===== config.mk =====
export PLATFORM = ihp-sg13g2
export DESIGN_NAME = datapath_sequencer
export DESIGN_NICKNAME = d
export VERILOG_FILES = /design/src/rtl/datapath_sequencer.sv
export SDC_FILE = /design/constraint.sdc
export NUM_CORES = 1
export LEC_CHECK = 0
export ABC_AREA = 1
export ABC_CLOCK_PERIOD_IN_PS = 2200
export BUFFER_PORTS_ARGS = -buffer_cell sg13g2_buf_4
export CORE_AREA = 25 25 106 109
export DETAILED_ROUTE_END_ITERATION = 16
export DIE_AREA = 0 0 131 134
export PLACE_DENSITY = 0.76
export SETUP_SLACK_MARGIN = 0.15
export SLEW_MARGIN = 40
export SYNTH_ARGS = -nofsm -noshare
export SYNTH_HDL_FRONTEND = slang
export SYNTH_SLANG_ARGS = --single-unit

===== constraint.sdc =====
create_clock -name clock -period 2.2 [get_ports clock]
set_input_delay 0.11 -clock clock [delete_from_list [all_inputs] [get_ports clock]]
set_output_delay 0.11 -clock clock [all_outputs]
set_load 0.05 [all_outputs]

===== src/rtl/datapath_sequencer.sv =====
// rtl/datapath_sequencer.sv - Moore sequencer generating per-cycle datapath strobes for one micro-op
//
// Ports:
//   clock              system clock, rising edge
//   clear              asynchronous active-low reset
//   start, op, imm     request handshake; op/imm latched when start is seen in IDLE
//   busy               high during T0..last T-state
//   done               one-cycle pulse after the last T-state
//   RAin/RBin/RZin     register load strobes
//   RAout/RBout/RZout  bus driver enables (at most one high)
//   AddImmediate       adder immediate operand
//   RegisterAImmediate immediate loaded into A
//   op_count           completed micro-ops, saturating
module datapath_sequencer #(
    parameter int IMM_WIDTH = 8,
    parameter int CNT_WIDTH = 16
) (
    input  logic                 clock,
    input  logic                 clear,
    input  logic                 start,
    input  logic [1:0]           op,
    input  logic [IMM_WIDTH-1:0] imm,
    output logic                 busy,
    output logic                 done,
    output logic                 RAin,
    output logic                 RBin,
    output logic                 RZin,
    output logic                 RAout,
    output logic                 RBout,
    output logic                 RZout,
    output logic [IMM_WIDTH-1:0] AddImmediate,
    output logic [IMM_WIDTH-1:0] RegisterAImmediate,
    output logic [CNT_WIDTH-1:0] op_count
);

    typedef enum logic [2:0] {
        S_IDLE,
        S_T0,
        S_T1,
        S_T2,
        S_DONE
    } state_t;

    // Every op is a sequence of at most three primitive steps.
    typedef enum logic [1:0] {
        STEP_NONE,
        STEP_LOAD_A,
        STEP_ADD,
        STEP_MOVE_ZB
    } step_t;

    localparam logic [1:0] OP_LDA    = 2'b00;
    localparam logic [1:0] OP_ADDB   = 2'b01;
    localparam logic [1:0] OP_LDADDB = 2'b10;
    localparam logic [1:0] OP_MOVZB  = 2'b11;

    state_t                 state_q;
    state_t                 state_d;
    step_t                  step;
    logic [1:0]             op_q;
    logic [IMM_WIDTH-1:0]   imm_q;

    always_ff @(posedge clock or negedge clear) begin
        if (!clear) begin
            state_q  <= S_IDLE;
            op_q     <= 2'b00;
            imm_q    <= '0;
            op_count <= '0;
        end else begin
            state_q <= state_d;
            if (state_q == S_IDLE && start) begin
                op_q  <= op;
                imm_q <= imm;
            end
            if (state_q == S_DONE && op_count != '1) begin
                op_count <= op_count + {{(CNT_WIDTH-1){1'b0}}, 1'b1};
            end
        end
    end

    always_comb begin
        state_d = state_q;
        case (state_q)
            S_IDLE: if (start) state_d = S_T0;
            S_T0:   state_d = (op_q == OP_ADDB || op_q == OP_LDADDB) ? S_T1 : S_DONE;
            S_T1:   state_d = (op_q == OP_LDADDB) ? S_T2 : S_DONE;
            S_T2:   state_d = S_DONE;
            S_DONE: state_d = S_IDLE;
            default: state_d = S_IDLE;
        endcase
    end

    // Map (T-state, latched op) onto the primitive step to perform.
    always_comb begin
        step = STEP_NONE;
        case (state_q)
            S_T0: begin
                case (op_q)
                    OP_LDA:    step = STEP_LOAD_A;
                    OP_ADDB:   step = STEP_ADD;
                    OP_LDADDB: step = STEP_LOAD_A;
                    OP_MOVZB:  step = STEP_MOVE_ZB;
                    default:   step = STEP_NONE;
                endcase
            end
            S_T1: begin
                if (op_q == OP_ADDB)        step = STEP_MOVE_ZB;
                else if (op_q == OP_LDADDB) step = STEP_ADD;
            end
            S_T2: step = STEP_MOVE_ZB;
            default: step = STEP_NONE;
        endcase
    end

    always_comb begin
        busy               = (state_q == S_T0) || (state_q == S_T1) || (state_q == S_T2);
        done               = (state_q == S_DONE);
        RAin               = 1'b0;
        RBin               = 1'b0;
        RZin               = 1'b0;
        RAout              = 1'b0;
        RBout              = 1'b0;
        RZout              = 1'b0;
        AddImmediate       = '0;
        RegisterAImmediate = '0;
        case (step)
            STEP_LOAD_A: begin
                RAin               = 1'b1;
                RegisterAImmediate = imm_q;
            end
            STEP_ADD: begin
                RAout        = 1'b1;
                RZin         = 1'b1;
                AddImmediate = imm_q;
            end
            STEP_MOVE_ZB: begin
                RZout = 1'b1;
                RBin  = 1'b1;
            end
            default: ;
        endcase
    end

endmodule


===== ihp-sg13g2_excerpts/config.mk =====
# Some lines of ihp-sg13g2/config.mk
# A value set with ?= is a default, which the design's own settings replace.
export DONT_USE_CELLS += \
sg13g2_lgcp_1 \
sg13g2_sighold \
sg13g2_slgcp_1 \
sg13g2_dfrbp_2
export IO_PLACER_V ?= Metal2
export IO_PLACER_H ?= Metal3
export MIN_ROUTING_LAYER    ?= Metal2
export MAX_ROUTING_LAYER    ?= Metal5

===== ihp-sg13g2_excerpts/tech.lef =====
# Some lines of ihp-sg13g2/lef/sg13g2_tech.lef
LAYER Metal1
  TYPE ROUTING ;
  DIRECTION HORIZONTAL ;
  PITCH 0.42 ;
  WIDTH 0.16 ;
END Metal1
LAYER Metal2
  TYPE ROUTING ;
  DIRECTION VERTICAL ;
  PITCH 0.48 ;
  WIDTH 0.20 ;
END Metal2
LAYER Metal3
  TYPE ROUTING ;
  DIRECTION HORIZONTAL ;
  PITCH 0.42 ;
  WIDTH 0.20 ;
END Metal3
LAYER Metal4
  TYPE ROUTING ;
  DIRECTION VERTICAL ;
  PITCH 0.48 ;
  WIDTH 0.20 ;
END Metal4
LAYER Metal5
  TYPE ROUTING ;
  DIRECTION HORIZONTAL ;
  PITCH 0.42 ;
  WIDTH 0.20 ;
END Metal5
# Some lines of ihp-sg13g2/lef/sg13g2_stdcell.lef
SITE CoreSite
  CLASS CORE ;
  SIZE 0.48 BY 3.78 ;
END CoreSite

===== ihp-sg13g2_excerpts/setRC.tcl =====
# Some lines of ihp-sg13g2/setRC.tcl
# kohm/um and pF/um, for estimates until the routed wires are extracted.
set_layer_rc -layer Metal2 -resistance 2.53519E-03 -capacitance 1.69121E-04
set_layer_rc -layer Metal3 -resistance 1.54329E-03 -capacitance 1.82832E-04
set_layer_rc -layer Metal4 -resistance 6.31424E-04 -capacitance 1.66454E-04
set_layer_rc -layer Metal5 -resistance 6.84051E-04 -capacitance 8.57431E-05
set_wire_rc -signal -resistance 2.07259E-03 -capacitance 1.73072E-04
set_wire_rc -clock -resistance 2.48603E-03 -capacitance 1.44812E-04

===== ihp-sg13g2_excerpts/cells.lib =====
/* Parts of the Liberty data used for synthesis and timing (excerpt, values as in the source).
   Cells: for some kinds of gate, the type with the most total area after synthesis of run 1. It
   also covers part of the worst setup path after layout of run 1. Delay tables are given for some
   arcs of that path, cut to the rows and columns near its slews and loads. Other cells, attributes
   and tables are omitted. */
/* ihp-sg13g2/lib/sg13g2_stdcell_typ_1p20V_25C.lib */
library (sg13g2_stdcell_typ_1p20V_25C) {
  delay_model : table_lookup;
  capacitive_load_unit (1,pf);
  leakage_power_unit : "1pW";
  time_unit : "1ns";
  voltage_unit : "1V";
  nom_temperature : 25;
  nom_voltage : 1.2;
  operating_conditions (sg13g2_stdcell_typ_1p20V_25C) {
    process : 1;
    temperature : 25;
    voltage : 1.2;
  }
  lu_table_template (TIMING_DELAY_7x7ds1) {
    variable_1 : input_net_transition;
    variable_2 : total_output_net_capacitance;
  }
  cell (sg13g2_buf_1) {
    area : 7.2576;
    pin (X) {
      direction : "output";
      function : "A";
      max_capacitance : 0.3;
      timing () {
        related_pin : "A";
        timing_sense : positive_unate;
        timing_type : combinational;
        cell_fall (TIMING_DELAY_7x7ds1) {
          index_1 ("0.0966, 0.174, 0.3294");
          index_2 ("0.001, 0.0234, 0.039, 0.0648");
          values ( \
            "0.0854813, 0.142136, 0.177085, 0.234525", \
            "0.105421, 0.163464, 0.198522, 0.256115", \
            "0.132725, 0.194589, 0.229552, 0.287209" \
          );
        }
      }
    }
    pin (A) {
      direction : "input";
      capacitance : 0.00226339;
    }
  }
  cell (sg13g2_dfrbpq_1) {
    area : 48.9888;
    cell_leakage_power : 510.516;
    pin (Q) {
      direction : "output";
      function : "IQ";
      max_capacitance : 0.3;
      timing () {
        related_pin : "CLK";
        timing_sense : non_unate;
        timing_type : rising_edge;
        cell_rise (TIMING_DELAY_7x7ds1) {
          index_1 ("0.0186, 0.0966, 0.174");
          index_2 ("0.001, 0.0234, 0.039");
          values ( \
            "0.156312, 0.221556, 0.264872", \
            "0.193883, 0.259702, 0.303134", \
            "0.219552, 0.28525, 0.328671" \
          );
        }
      }
    }
    pin (CLK) {
      direction : "input";
      capacitance : 0.00276968;
    }
    pin (D) {
      direction : "input";
      capacitance : 0.00141962;
    }
    pin (RESET_B) {
      direction : "input";
      capacitance : 0.00508666;
    }
    ff (IQ,IQN) {
      clear : "RESET_B'";
      clocked_on : "CLK";
      next_state : "D";
    }
  }
  cell (sg13g2_inv_1) {
    area : 5.4432;
    cell_leakage_power : 63.0032;
    pin (Y) {
      direction : "output";
      function : "!(A)";
      max_capacitance : 0.3;
    }
    pin (A) {
      direction : "input";
      capacitance : 0.00286745;
    }
  }
  cell (sg13g2_nand2_1) {
    area : 7.2576;
    cell_leakage_power : 81.2456;
    pin (Y) {
      direction : "output";
      function : "!(A*B)";
      max_capacitance : 0.3;
      timing () {
        related_pin : "B";
        timing_sense : negative_unate;
        timing_type : combinational;
        cell_fall (TIMING_DELAY_7x7ds1) {
          index_1 ("0.0186, 0.0966");
          index_2 ("0.001, 0.0234");
          values ( \
            "0.0350609, 0.128175", \
            "0.0596944, 0.16506" \
          );
        }
      }
    }
    pin (A) {
      direction : "input";
      capacitance : 0.00288593;
    }
    pin (B) {
      direction : "input";
      capacitance : 0.00297812;
    }
  }
  cell (sg13g2_nand2_2) {
    area : 10.8864;
    pin (Y) {
      direction : "output";
      function : "!(A*B)";
      max_capacitance : 0.6;
      timing () {
        related_pin : "A";
        timing_sense : negative_unate;
        timing_type : combinational;
        cell_fall (TIMING_DELAY_7x7ds1) {
          index_1 ("0.0186, 0.0966, 0.174, 0.3294");
          index_2 ("0.001, 0.0468, 0.078");
          values ( \
            "0.027759, 0.128487, 0.194985", \
            "0.0486642, 0.169885, 0.237191", \
            "0.0604594, 0.205843, 0.277278", \
            "0.0763355, 0.262417, 0.345925" \
          );
        }
      }
    }
    pin (A) {
      direction : "input";
      capacitance : 0.00559162;
    }
    pin (B) {
      direction : "input";
      capacitance : 0.00571313;
    }
  }
  cell (sg13g2_nand3_1) {
    area : 9.072;
    pin (Y) {
      direction : "output";
      function : "!(A*B*C)";
      max_capacitance : 0.3;
      timing () {
        related_pin : "A";
        timing_sense : negative_unate;
        timing_type : combinational;
        cell_rise (TIMING_DELAY_7x7ds1) {
          index_1 ("0.0966, 0.174");
          index_2 ("0.001, 0.0234, 0.039");
          values ( \
            "0.0492942, 0.132368, 0.176997", \
            "0.0610425, 0.166523, 0.216295" \
          );
        }
      }
    }
    pin (A) {
      direction : "input";
      capacitance : 0.00287977;
    }
    pin (B) {
      direction : "input";
      capacitance : 0.00300949;
    }
    pin (C) {
      direction : "input";
      capacitance : 0.00297917;
    }
  }
  cell (sg13g2_nand4_1) {
    area : 10.8864;
    pin (Y) {
      direction : "output";
      function : "!(A*B*C*D)";
      max_capacitance : 0.3;
      timing () {
        related_pin : "C";
        timing_sense : negative_unate;
        timing_type : combinational;
        cell_fall (TIMING_DELAY_7x7ds1) {
          index_1 ("0.0186, 0.0966, 0.174");
          index_2 ("0.001, 0.0234");
          values ( \
            "0.0791897, 0.257114", \
            "0.10484, 0.287102", \
            "0.122763, 0.31317" \
          );
        }
      }
    }
    pin (A) {
      direction : "input";
      capacitance : 0.00287103;
    }
    pin (B) {
      direction : "input";
      capacitance : 0.00301034;
    }
    pin (C) {
      direction : "input";
      capacitance : 0.00302907;
    }
    pin (D) {
      direction : "input";
      capacitance : 0.00299934;
    }
  }
  cell (sg13g2_nor2_1) {
    area : 7.2576;
    cell_leakage_power : 82.9235;
    pin (Y) {
      direction : "output";
      function : "!(A+B)";
      max_capacitance : 0.3;
    }
    pin (A) {
      direction : "input";
      capacitance : 0.00304068;
    }
    pin (B) {
      direction : "input";
      capacitance : 0.00291906;
    }
  }
  cell (sg13g2_nor3_2) {
    area : 16.3296;
    pin (Y) {
      direction : "output";
      function : "!(A+B+C)";
      max_capacitance : 0.6;
      timing () {
        related_pin : "B";
        timing_sense : negative_unate;
        timing_type : combinational;
        cell_rise (TIMING_DELAY_7x7ds1) {
          index_1 ("0.0186, 0.0966, 0.174, 0.3294");
          index_2 ("0.001, 0.0468");
          values ( \
            "0.0646975, 0.269395", \
            "0.0892436, 0.298488", \
            "0.103805, 0.324675", \
            "0.121817, 0.374676" \
          );
        }
      }
    }
    pin (A) {
      direction : "input";
      capacitance : 0.00575969;
    }
    pin (B) {
      direction : "input";
      capacitance : 0.0057518;
    }
    pin (C) {
      direction : "input";
      capacitance : 0.00557185;
    }
  }
}

* Word level (Yosys, flattened, before mapping)
Cells that the tools add are included. Widths: inputs -> output; s select.
Storage, ports and cells: bits of input ports 13, word-level logic and storage cells 38, register bits 29
Cells by class: eq/ne operators 12, mux-type cells 13, reduce and logical (&&, ||, !) cells 8, add/sub/neg operators 1
Operator list (count):
- $add 16x1->16 const B | 1
- $mux 8 | 2
- $ne 16x16->1 const B | 1
- $pmux 2 s3 | 2
- $pmux 3 s4 | 1
- $mux 3 | 3
- $eq 2x2->1 const B | 4
- $eq 3x2->1 const B | 2
- $eq 2x1->1 const B | 2
- $mux 2 | 2
- $eq 3x1->1 const B | 1
- $eq 3x3->1 const B | 1
- $logic_not 3->1 | 1
- $logic_or 1x1->1 | 3
- $mux 1 | 3
- $logic_and 1x1->1 | 2
- $logic_not 2->1 | 1
- $ne 2x2->1 const B | 1
- $reduce_or 2->1 | 1

* Longest topological paths before layout
Gate-level depths: netlist of run 1.
depth in word-level cells 6, mapped depth 12, depth with buffers taken out 10

* Worst setup path before layout of run 1
No wires, ideal clock.
path type register to register, from register op_count[0], to register op_count[9], cell stages (with the launch flop) 13, arrival time 1692 ps, clock period less this slack 1813 ps, buffers on the path 2, setup slack 387 ps, setup time 120 ps, cells stage by stage dfrbpq_1 > nand2_2 > nor3_2 > nand4_1 > nor3_2 > nand3_1 > nor3_2 > nand3_1 > buf_4 > nand2_2 > buf_8 > nand2_1 > nand2_1
On the way: cells in the longest elaborated chain, start to end 2, elaborated cells between the ends (all ways) 3
Ends and longest elaborated chain:
- start, declared | line 33 | output logic [CNT_WIDTH-1:0] op_count
- start signal, assigned | line 76 | op_count <= op_count + {{(CNT_WIDTH-1){1'b0}}, 1'b1};
- parallel branches: the longest is 2 deep, another holds $add 16x1->16
Parallel ways; which one is timed is not known. A chain may end at the register's enable or synchronous reset.

* Worst setup path in the final report of run 1
from register op_count[0], to register op_count[7]
The elaborated chain is that of the path after synthesis.

* The excerpt's cells in the synthesized netlist of run 1
Instances and area:
- dfrbpq_1 | count 29, area of all instances 1420.7 µm²
- nand2_1 | count 35, area of all instances 254.0 µm²
- nor2_1 | count 32, area of all instances 232.2 µm²
- nand3_1 | count 18, area of all instances 163.3 µm²
- inv_1 | count 25, area of all instances 136.1 µm²
- nor3_2 | count 3, area of all instances 49.0 µm²
- buf_1 | count 6, area of all instances 43.5 µm²
- nand2_2 | count 3, area of all instances 32.7 µm²
- nand4_1 | count 2, area of all instances 21.8 µm²
- types not in the excerpt (12) | count 47, area of all instances 499.0 µm²
- total | count 200, area of all instances 2852.2 µm²

* Slew, load and delay along the final worst setup path of run 1
Loads are pin plus wire capacitance. Wire resistance can move a delay away from a plain table lookup.
Start of the path: path type register to register, clock arrival at the launching flip-flop 0.2164 ns
Arc by arc:
- dfrbpq_1 | pins CLK->Q, transitions rise->rise, input wire delay 0.0000 ns, input transition 0.0369 ns, output load 0.0267 pF, arc delay 0.2395 ns, arrival at the output 0.4559 ns
- nand2_2 | pins A->Y, transitions rise->fall, input wire delay 0.0002 ns, input transition 0.1139 ns, output load 0.0162 pF, arc delay 0.0932 ns, arrival at the output 0.5493 ns
- nor3_2 | pins B->Y, transitions fall->rise, input wire delay 0.0001 ns, input transition 0.0722 ns, output load 0.0148 pF, arc delay 0.1442 ns, arrival at the output 0.6936 ns
- nand4_1 | pins C->Y, transitions rise->fall, input wire delay 0.0001 ns, input transition 0.1267 ns, output load 0.0132 pF, arc delay 0.2127 ns, arrival at the output 0.9065 ns
- nor3_2 | pins B->Y, transitions fall->rise, input wire delay 0.0001 ns, input transition 0.1808 ns, output load 0.0211 pF, arc delay 0.2019 ns, arrival at the output 1.1085 ns
- nand3_1 | pins C->Y, transitions rise->fall, input wire delay 0.0004 ns, input transition 0.1728 ns, output load 0.0124 pF, arc delay 0.1761 ns, arrival at the output 1.2849 ns
- nor3_2 | pins C->Y, transitions fall->rise, input wire delay 0.0001 ns, input transition 0.1323 ns, output load 0.0162 pF, arc delay 0.1491 ns, arrival at the output 1.4341 ns
- nand3_1 | pins A->Y, transitions rise->fall, input wire delay 0.0001 ns, input transition 0.1437 ns, output load 0.0105 pF, arc delay 0.1466 ns, arrival at the output 1.5808 ns
- buf_1 | pins A->X, transitions fall->fall, input wire delay 0.0000 ns, input transition 0.1224 ns, output load 0.0308 pF, arc delay 0.1657 ns, arrival at the output 1.7465 ns
- buf_1 | pins A->X, transitions fall->fall, input wire delay 0.0002 ns, input transition 0.1018 ns, output load 0.0301 pF, arc delay 0.1583 ns, arrival at the output 1.9050 ns
- nand3_1 | pins A->Y, transitions fall->rise, input wire delay 0.0005 ns, input transition 0.0994 ns, output load 0.0034 pF, arc delay 0.0587 ns, arrival at the output 1.9642 ns
- nand2_1 | pins B->Y, transitions rise->fall, input wire delay 0.0000 ns, input transition 0.0501 ns, output load 0.0032 pF, arc delay 0.0547 ns, arrival at the output 2.0189 ns
At the end point: arrival time 2.0189 ns, data required time 2.3027 ns, setup slack 0.2838 ns

==> results of run 1 <==
[placed cells by master (no fill, tap or decap)]
cell and n:
a21oi_1 13, buf_1 20, buf_4 60, dfrbpq_1 29, inv_1 28, inv_2 1, nand2_1 35, nand2_2 3
nand2b_1 1, nand3_1 18, nand3b_1 2, nand4_1 2, nor2_1 32, nor2b_1 6, nor3_1 3, nor3_2 3
o21ai_1 9, tielo 1, xnor2_1 5, xor2_1 3
[flip-flops by register name, indices dropped and copies added (netlist names)]
| name | cells |
|---|---|
| imm_q | 8 |
| op_count | 16 |
| op_q | 2 |
| state_q | 3 |
[cell families after synthesis]
logic type	after synthesis	synth area share, %
and+or+nand+nor	105	30.5
buffers and inverters	35	8.40
DFF	29	49.8
AOI/OAI and AO/OA	22	7.00
xor gates and xnor gates	8	4.07
other	1	0.254
[power by group through the flow]
stage,Sequential (mW),Clock [mW],Combinational (mW)
2_1_floorplan,0.997,0,0.677
3_3_place_gp,0.961,0,1.10
3_5_place_dp,0.964,0,1.11
4_1_cts,0.957,0.294,1.11
5_1_grt,0.969,0.315,1.19
6_report,0.955,0.285,1.10
[final timing paths]
path / startpoint / endpoint / slack [ns] / cells past startpoint
worst max register to register: op_count[0] / op_count[7] / 0.28 / 11
worst min-delay path: imm[4] / imm_q[4] / 0.06 / 3
worst max-delay path: op_count[0] / op_count[7] / 0.28 / 11
worst min register to register: op_q[1] / op_q[1] / 0.31 / 2
max in group asynchronous: clear / op_q[0] / 1.55 / 3
min in group asynchronous: clear / op_count[14] / 0.10 / 1
[worst max-delay path: stages, from the launching register on]
cell,delay (ns)
dfrbpq_1,0.24
nand2_2,0.09
nor3_2,0.14
nand4_1,0.21
nor3_2,0.20
nand3_1,0.18
nor3_2,0.15
nand3_1,0.15
buf_1,0.17
buf_1,0.16
nand3_1,0.06
nand2_1,0.05
[layout make-up]
cell class,instances,area (µm²),area share [%]
clock inverter,3,16.3,0.431
timing repair buffer,71,885,23.4
sequential,29,1420,37.5
tie,1,7.26,0.192
clock buffer,9,131,3.45
inverter,26,143,3.78
multi-input combinational,135,1180,31.3
[routing by layer]
layer | GRT usage, % | vias up | wire length (µm)
Metal4 | 0 | 0 | 195
Metal1 | - | 794 | -
Metal5 | 0 | - | 0
Metal2 | 10.8 | 641 | 2750
Metal3 | 8.83 | 41 | 3180
[per-stage QoR]
step,utilization [%],std cells
CTS,58.5,265
detailed placement,56.2,253
global route,59.5,274
finish,59.5,274
global placement,56.2,253
floorplan,-,200
==> summary.md, run 1 <==
| Metric | Value |
|---|---|
| Max-fanout violation count | 0 |
| Crit end category | flip-flop |
| Pre-CTS setup slack | about 0.23 ns |
| Post-Synthesis Net Count | 213 |
| Crit Path Category | reg -> reg |
| Die area | 17600 µm² |
| CTS root buf | buf_4 |
| GPL Wtd Cong | 0.553 |
| Resized cells post-CTS | 0 |
| Synth cell types | 21 |
| Most area-hungry cell type in the Yosys netlist | dfrbpq_1 |
| Max Slew Vio Count | 0 |
| Count leader, synth | nand2_1 |
| Post-Syn Area | 2850 µm² |
| Max cap viols | 0 |
| Maximum clock path buffer count | 2 |
| Internal Pwr Total | between 1 and 1.5 mW |
| Port-buffer cells | 51 |
| Rel. slew slack | between 80 and 90% |
| Top cells by area, synth | dfrbpq_1 (50%), nand2_1 (8.9%), nor2_1 (8.1%) |
| # fillers | about 360 |
| Share of cells above drive strength 1 | 24.5% |
| Htree depth | 3 |
| Clock Pin Slew Worst Setup and Hold Paths | about 0.04 ns |
| Core Box Area | roughly 6400 µm² |
| Fin worst setup slack | about 0.28 ns |
| Commonest cells post-synth | nand2_1 (35), nor2_1 (32), dfrbpq_1 (29), inv_1 (25), nand3_1 (18) |
| CTS Sinks | 29 |
| Largest net degree at the start of global routing | 9 |
| Die height | 134 µm |
| Remaining antenna violation count after routing | 0 |
| First-pass GRT wire length | slightly above 9 mm |
| DRC violations left | 0 |
| TAP cells | 0 |
| CTS tree | done |
| CP required | 2.30 ns |
| Chip width | between 100 and 150 µm |
| Worst Clk Skew | 0.00493 ns |
| Layout area overhead | 32.8% |
| Vias per cell | 5.39 |
| Vias | between 1000 and 1500 |
| Comb power frac | between 40% and 50% |
| P_sw | approximately 930 µW |
| Final setup TNS | 0 ns |
| Worst hold slack | 0.0633 ns |
| Final #Nets | between 200 and 300 |
| Clock group share of total power | between 10% and 20% |
| Peak Freq | between 0.5 and 0.6 GHz |
| Diodes inserted | 0 |
| Post-Synthesis Cells | 200 |
| Unrepaired setup endpoints after global routing | false |
| Leak | 183 nW |
| Status | complete, no violations |
| Hold/Removal Path Class | in -> reg |
| Share of the synthesized area in the top cell type | between 40 and 50% |
| Power Density | 618 nW/µm² |
| Top FF cell, synth | dfrbpq_1 |
| Total GRT Usage | approximately 4.9% |
| Initial Util | ~45% |
| Vias in the first global route | about 1400 |
| Minimum clock period | about 1.9 ns |
| Sw Share | between 30 and 40% |
| Initial antenna violation count | 0 |
| Row count | 21 |
| DR iter-0 viols | between 100 and 150 |
| # Post-CTS Setup Buffers | 0 |
| Cell Area, Placed | 3580 µm² |
| I/O Pins | 53 |
| Initial DRT Pass Iterations | 4 |
| CP arrival | roughly 2.0 ns |
| Register area share after synthesis | 49.8% |
| Avg Cell Area, Syn | 14.3 µm² |
| Routed WL | ~6 mm |
| DP HPWL | 4.82 mm |
| Insertion delay to the later sink of the worst-skew pair | ~0.22 ns |
| Slew @ Worst Pin | between 0.2 and 0.3 ns |
| Design Area, Final | roughly 3800 µm² |
| Drt wl/cell | approximately 22 µm |
| Power Total | between 2 and 2.5 mW |
| Warnings, synthesis | 1 |
| Hold Vio Cnt, Final | 0 |
| Critical-path maximum fanout | 8 |
| VDD IR max | about 6.1 mV |
| TritonCTS Buffers | 9 |
| CTS Hold Bufs | 0 |
| Synth Register Bits | 29 |
| Final setup violating endpoints | 0 |
| Setup crit start kind | flip-flop |
| Fin crit share | around 87% |
| Grt ovf | 0 |
| Register share of total power | roughly two fifths |
(Power assumes the default switching activity.)
==> inputs of run 2 (changes only) <==
--- a/config.mk
+++ b/config.mk
@@ -11,6 +11,7 @@
 export CORE_AREA = 25 25 106 109
 export DETAILED_ROUTE_END_ITERATION = 16
 export DIE_AREA = 0 0 131 134
+export MAX_ROUTING_LAYER = Metal4
 export PLACE_DENSITY = 0.76
 export SETUP_SLACK_MARGIN = 0.15
 export SLEW_MARGIN = 40
==> run 2 against run 1 <==
  * First-iteration DRC count shrank 1.9%
  * Fmax is essentially flat
  * Clock power is essentially flat
  * Final area is the same
  * Die area is the same
  * Non-clock buffer count is the same
  * Clock-buffer cell count is the same
  * Combinational power is essentially flat
  * Total power is essentially flat
  * Final cell count is the same
  * Critical path type unchanged
  * Largest cell class unchanged
  * Highest routed layer unchanged
==> summary.md, run 2 (synthesis results as in run 1) <==
| Metric | Value |
|---|---|
| Insertion delay to the later sink of the worst-skew pair | about 0.22 ns |
| Crit end category | flip-flop |
| CTS Sinks | 29 |
| Slew @ Worst Pin | between 0.2 and 0.3 ns |
| Rel. slew slack | approximately nine tenths |
| Critical-path maximum fanout | 8 |
| Share of cells above drive strength 1 | about a quarter |
| Registers with the most flip-flops | op_count x16, imm_q x8, state_q x3 |
| Grt ovf | 0 |
| Maximum clock path buffer count | 2 |
| Max cap viols | 0 |
| Clock group share of total power | 12.2% |
| Diodes inserted | 0 |
| DRC violations left | 0 |
| Routed WL | 6.13 mm |
| R2r endpoint | op_count[7] |
| Leak | 183 nW |
| Cell Count, Final, Fillers Out | around 270 |
| CP required | 2.30 ns |
| P_sw | ~930 µW |
| Metal2 wire length | 2.75 mm |
| Hold path start | imm[4] |
| Cell Area, Placed | about 3600 µm² |
| Unrepaired setup endpoints after global routing | false |
| GPL Wtd Cong | 0.689 |
| DP HPWL | 4.82 mm |
| Fin worst setup slack | approximately 0.28 ns |
| WHS Endpoint | imm_q[4] |
| Reg-to-reg startpoint | op_count[0] |
| Port-buffer cells | slightly above 50 |
| Peak Freq | between 0.5 and 0.6 GHz |
| Initial Util | between 40 and 50% |
| Worst Clk Skew | around 0.0047 ns |
| Htree depth | 3 |
| Vias in the first global route | 1434 |
| Max-fanout violation count | 0 |
| Comb power frac | between 40% and 50% |
| Design Area, Final | about 3800 µm² |
| Final #Nets | ~290 |
| Remaining antenna violation count after routing | 0 |
| I/O Pins | 53 |
| Resized cells post-CTS | 0 |
| Internal Pwr Total | 1.41 mW |
| Power Density | a little over 600 nW/µm² |
| Register share of total power | approximately two fifths |
| CTS tree | done |
| CTS root buf | buf_4 |
| Number of flip-flops in the largest register | 16 |
| Vias | between 1000 and 1500 |
| Layout area overhead | 32.8% |
| Most common cell after layout, fill and taps aside | buf_4 |
| Metal3 WL | 3.18 mm |
| Die area | ~18000 µm² |
| Final setup violating endpoints | 0 |
| Metal4 WL post-DR | between 150 and 200 µm |
| TritonCTS Buffers | 9 |
| Largest net degree at the start of global routing | 9 |
| Worst hold slack | between 0.06 and 0.07 ns |
| Hold/Removal Path Class | in -> reg |
| Dpl cells | roughly 250 |
| Clock Pin Slew Worst Setup and Hold Paths | ~0.040 ns |
| Pre-CTS setup slack | ~0.23 ns |
| Chip width | between 100 and 150 µm |
| Minimum clock period | 1.92 ns |
| First-pass GRT wire length | just over 9 mm |
| Fin crit share | between 80% and 90% |
| VDD IR max | slightly above 6 mV |
| Sw Share | between 30% and 40% |
| TAP cells | 0 |
| Setup crit start kind | flip-flop |
| Max Slew Vio Count | 0 |
| Initial DRT Pass Iterations | 4 |
| Total GRT Usage | just under 7% |
| Most flops, register | op_count |
| CP arrival | around 2.0 ns |
| Row count | 21 |
| Die height | 134 µm |
| Status | complete, no violations |
| Hold Vio Cnt, Final | 0 |
| Drt wl/cell | 22.4 µm |
| DR iter-0 viols | between 100 and 150 |
| Hold depth | 3 |
| Worst R2R Setup Slack | 0.28 ns |
| Vias per cell | between 5 and 6 |
| Core Box Area | about 6400 µm² |
| Crit Path Category | reg -> reg |
| Most frequent cells in the layout | buf_4 (60), nand2_1 (35), nor2_1 (32), dfrbpq_1 (29), inv_1 (28) |
| Initial antenna violation count | 0 |
| Final setup TNS | 0 ns |
| Reg2reg path depth | 11 |
[run 2: cell counts in the layout (fill, tap and decap cells not counted)]
Identical to the previous run, type by type.
[run 2: cell type report]
cell class                      instances  area (µm²)
Clock buffer                            9         131
Multi-Input combinational cell        135        1180
Sequential cell                        29        1420
Clock inverter                          3        16.3
Tie cell                                1        7.26
Inverter                               26         143
Timing Repair Buffer                   71         885
Fill cell                             363        2570
[run 2: what timing repair did]
action                                 in CTS  in global routing
hold buffers                                0                  0
endpoints found under the hold margin       0                  0
setup buffers                               0                  9
setup endpoints to repair                   0                 14
[run 2: metal layers]
layer | up-vias | global-route usage (%) | share of wire, %
Metal4 | 0 | 0 | 3.2
Metal5 | - | - | 0
Metal2 | 630 | 10.9 | 45
Metal1 | 793 | - | -
Metal3 | 35 | 8.83 | 52
[run 2: critical path: stages, from the launching register on]
cell and delay [ns]:
dfrbpq_1 0.24, nand2_2 0.09, nor3_2 0.14, nand4_1 0.21, nor3_2 0.20, nand3_1 0.18, nor3_2 0.15, nand3_1 0.14
buf_1 0.17, buf_1 0.16, nand3_1 0.06, nand2_1 0.05
[run 2: power by group through the flow]
stage | registers (mW) | logic [mW] | clock network [mW]
global placement | 0.961 | 1.10 | 0
finish | 0.955 | 1.10 | 0.286
detailed placement | 0.964 | 1.11 | 0
floorplan | 0.997 | 0.677 | 0
global route | 0.969 | 1.19 | 0.316
CTS | 0.957 | 1.11 | 0.294
[run 2: worst max path at each step]
stage	from	to	slack (ns)	cells after the start
finish	op_count[0]	op_count[7]	0.28	11
global route	op_count[0]	op_count[2]	0.15	11
CTS	op_count[0]	op_count[7]	0.20	11
detailed placement	op_count[0]	op_count[7]	0.23	11
global placement	op_count[1]	op_count[2]	0.35	11
floorplan	op_count[0]	op_count[9]	0.39	12
[run 2: through the flow]
stage | util (%) | power [mW]
6_report | 59.5 | 2.34
3_3_place_gp | 56.2 | 2.06
4_1_cts | 58.5 | 2.37
2_1_floorplan | - | 1.67
5_1_grt | 59.5 | 2.47
3_5_place_dp | 56.2 | 2.08
==> inputs of run 3 (changes only) <==
--- a/config.mk
+++ b/config.mk
@@ -6,7 +6,7 @@
 export NUM_CORES = 1
 export LEC_CHECK = 0
 export ABC_AREA = 1
-export ABC_CLOCK_PERIOD_IN_PS = 2200
+export ABC_CLOCK_PERIOD_IN_PS = 2020
 export BUFFER_PORTS_ARGS = -buffer_cell sg13g2_buf_4
 export CORE_AREA = 25 25 106 109
 export DETAILED_ROUTE_END_ITERATION = 16
==> constraint.sdc (replaced) <==
create_clock -name clock -period 2.02 [get_ports clock]
set_input_delay 0.303 -clock clock [delete_from_list [all_inputs] [get_ports clock]]
set_output_delay 0.303 -clock clock [all_outputs]
set_load 0.05 [all_outputs]
==> run 3 against run 2 <==
  * Final area is 0.29% lower
  * Largest cell class unchanged
  * Combinational power is 10% higher
  * Worst setup slack worse by 0.050 ns
==> summary.md, run 3 (synthesis results as in run 1) <==
| Metric | Value |
|---|---|
| Metal4 WL post-DR | about 66 µm |
| Minimum clock period | between 1.5 and 2 ns |
| Pre-CTS setup slack | roughly 0.12 ns |
| Unrepaired setup endpoints after global routing | false |
| Largest net degree at the start of global routing | 9 |
| Initial Util | about 45% |
| DRC violations left | 0 |
| Maximum clock path buffer count | 2 |
| Routed WL | between 6 and 7 mm |
| Cell Area, Placed | around 3600 µm² |
| Leak | around 180 nW |
| Power Density | 676 nW/µm² |
| Peak Freq | between 0.5 and 0.6 GHz |
| Worst R2R Setup Slack | approximately 0.23 ns |
| Clock Pin Slew Worst Setup and Hold Paths | ~0.040 ns |
| Fin worst setup slack | approximately 0.23 ns |
| Metal2 wire length | about 3 mm |
| Crit end category | flip-flop |
| VDD IR max | roughly 6.7 mV |
| GPL Wtd Cong | 0.714 |
| First-pass GRT wire length | ~9.5 mm |
| Fin crit share | around 88% |
| Share of cells above drive strength 1 | 25.4% |
| Worst Clk Skew | ~0.0036 ns |
| Drt wl/cell | 22.3 µm |
| Vias per cell | approximately 5.3 |
| Most frequent cells in the layout | buf_4 (60), nand2_1 (35), nor2_1 (32), dfrbpq_1 (29), inv_1 (28) |
| DP HPWL | just under 5 mm |
| Max Slew Vio Count | 0 |
| Rel. slew slack | between 80% and 90% |
| Critical-path maximum fanout | 8 |
| Setup crit start kind | flip-flop |
| Max cap viols | 0 |
| Status | complete, no violations |
| CTS tree | done |
| Final core utilization | around 60% |
| I/O Pins | 53 |
| Max-fanout violation count | 0 |
| Final setup violating endpoints | 0 |
| Insertion delay to the later sink of the worst-skew pair | around 0.22 ns |
| Diodes inserted | 0 |
| Power Total | between 2 and 3 mW |
| Total GRT Usage | between 6 and 7% |
| Dpl cells | between 200 and 300 |
| # fillers | 357 |
| Slew @ Worst Pin | 0.253 ns |
| DR iter-0 viols | slightly below 80 |
| Metal3 WL | roughly 3 mm |
| Number of flip-flops in the largest register | 16 |
| Initial DRT Pass Iterations | 4 |
| Remaining antenna violation count after routing | 0 |
| Vias | roughly 1400 |
| Hold/Removal Path Class | in -> reg |
| CP arrival | between 1.5 and 2 ns |
| TritonCTS Buffers | 9 |
| Row count | 21 |
| Grt ovf | 0 |
| Final #Nets | roughly 280 |
| CP required | approximately 2.1 ns |
| Port-buffer cells | 51 |
| Worst hold slack | between 0.2 and 0.3 ns |
| Design Area, Final | around 3800 µm² |
| Core Box Area | between 6000 and 7000 µm² |
| Die area | approximately 18000 µm² |
| Die height | between 100 and 150 µm |
| Initial antenna violation count | 0 |
| Registers with the most flip-flops | op_count x16, imm_q x8, state_q x3 |
| Layout area overhead | 32.4% |
| Most common cell after layout, fill and taps aside | buf_4 |
| TAP cells | 0 |
| Hold Vio Cnt, Final | 0 |
| Vias in the first global route | roughly 1400 |
| Crit Path Category | reg -> reg |
| Final setup TNS | 0 ns |
| Chip width | between 100 and 150 µm |
| CTS root buf | buf_4 |
| Cell Count, Final, Fillers Out | roughly 270 |
| CTS Sinks | 29 |
| Htree depth | 3 |
| Most flops, register | op_count |
[run 3: cell count changes in the layout (fill, tap and decap cells not counted), sizes merged]
| cell | previous run | this run |
|---|---|---|
| buf | 80 | 78 |
[run 3: worst max-delay path, stage by stage, from the launching register on]
cell and delay (ns):
dfrbpq_1 0.24, nand2_2 0.10, nor3_2 0.17, nand4_1 0.19, nor3_2 0.12, nand3_1 0.17, nor3_2 0.13, nand3_1 0.13
buf_2 0.15, buf_1 0.15, nand3_1 0.06, nand2_1 0.05
[run 3: repair_timing]
item	4_1_cts	5_1_grt
gates resized for setup	0	1
pin swaps	1	3
endpoints found under the setup margin	7	9
hold buffers	0	0
setup buffers	1	4
[run 3: final timing paths]
kind / from / to / cells after the start
hold reg to reg: imm_q[1] / imm_q[1] / 2
max in group asynchronous: clear / op_q[1] / 3
setup / recovery: op_count[0] / op_count[3] / 11
min in group asynchronous: clear / imm_q[7] / 1
hold / removal: imm[7] / imm_q[7] / 3
setup reg to reg: op_count[0] / op_count[3] / 11
[run 3: power by group]
| part | total [mW] | internal, mW | switching, mW |
|---|---|---|---|
| clock network | 0.309 | 0.167 | 0.142 |
| registers | 1.04 | 0.982 | 0.0584 |
| logic | 1.21 | 0.391 | 0.816 |
[run 3: final cells by class]
class / instances / area [µm²] / share of cell area (%)
Tie cell: 1 / 7.26 / 0.192
Timing Repair Buffer: 69 / 875 / 23.2
Clock buffer: 9 / 131 / 3.46
Clock inverter: 3 / 16.3 / 0.432
Multi-Input combinational cell: 135 / 1180 / 31.4
Inverter: 26 / 143 / 3.79
Sequential cell: 29 / 1420 / 37.6
[run 3: layer usage]
layer | global-route usage [%] | part of all wire (%) | vias to the layer above
Metal3 | 8.59 | 51 | 17
Metal2 | 11.7 | 48 | 628
Metal5 | - | 0 | -
Metal4 | 0 | 1.1 | 0
Metal1 | - | - | 788
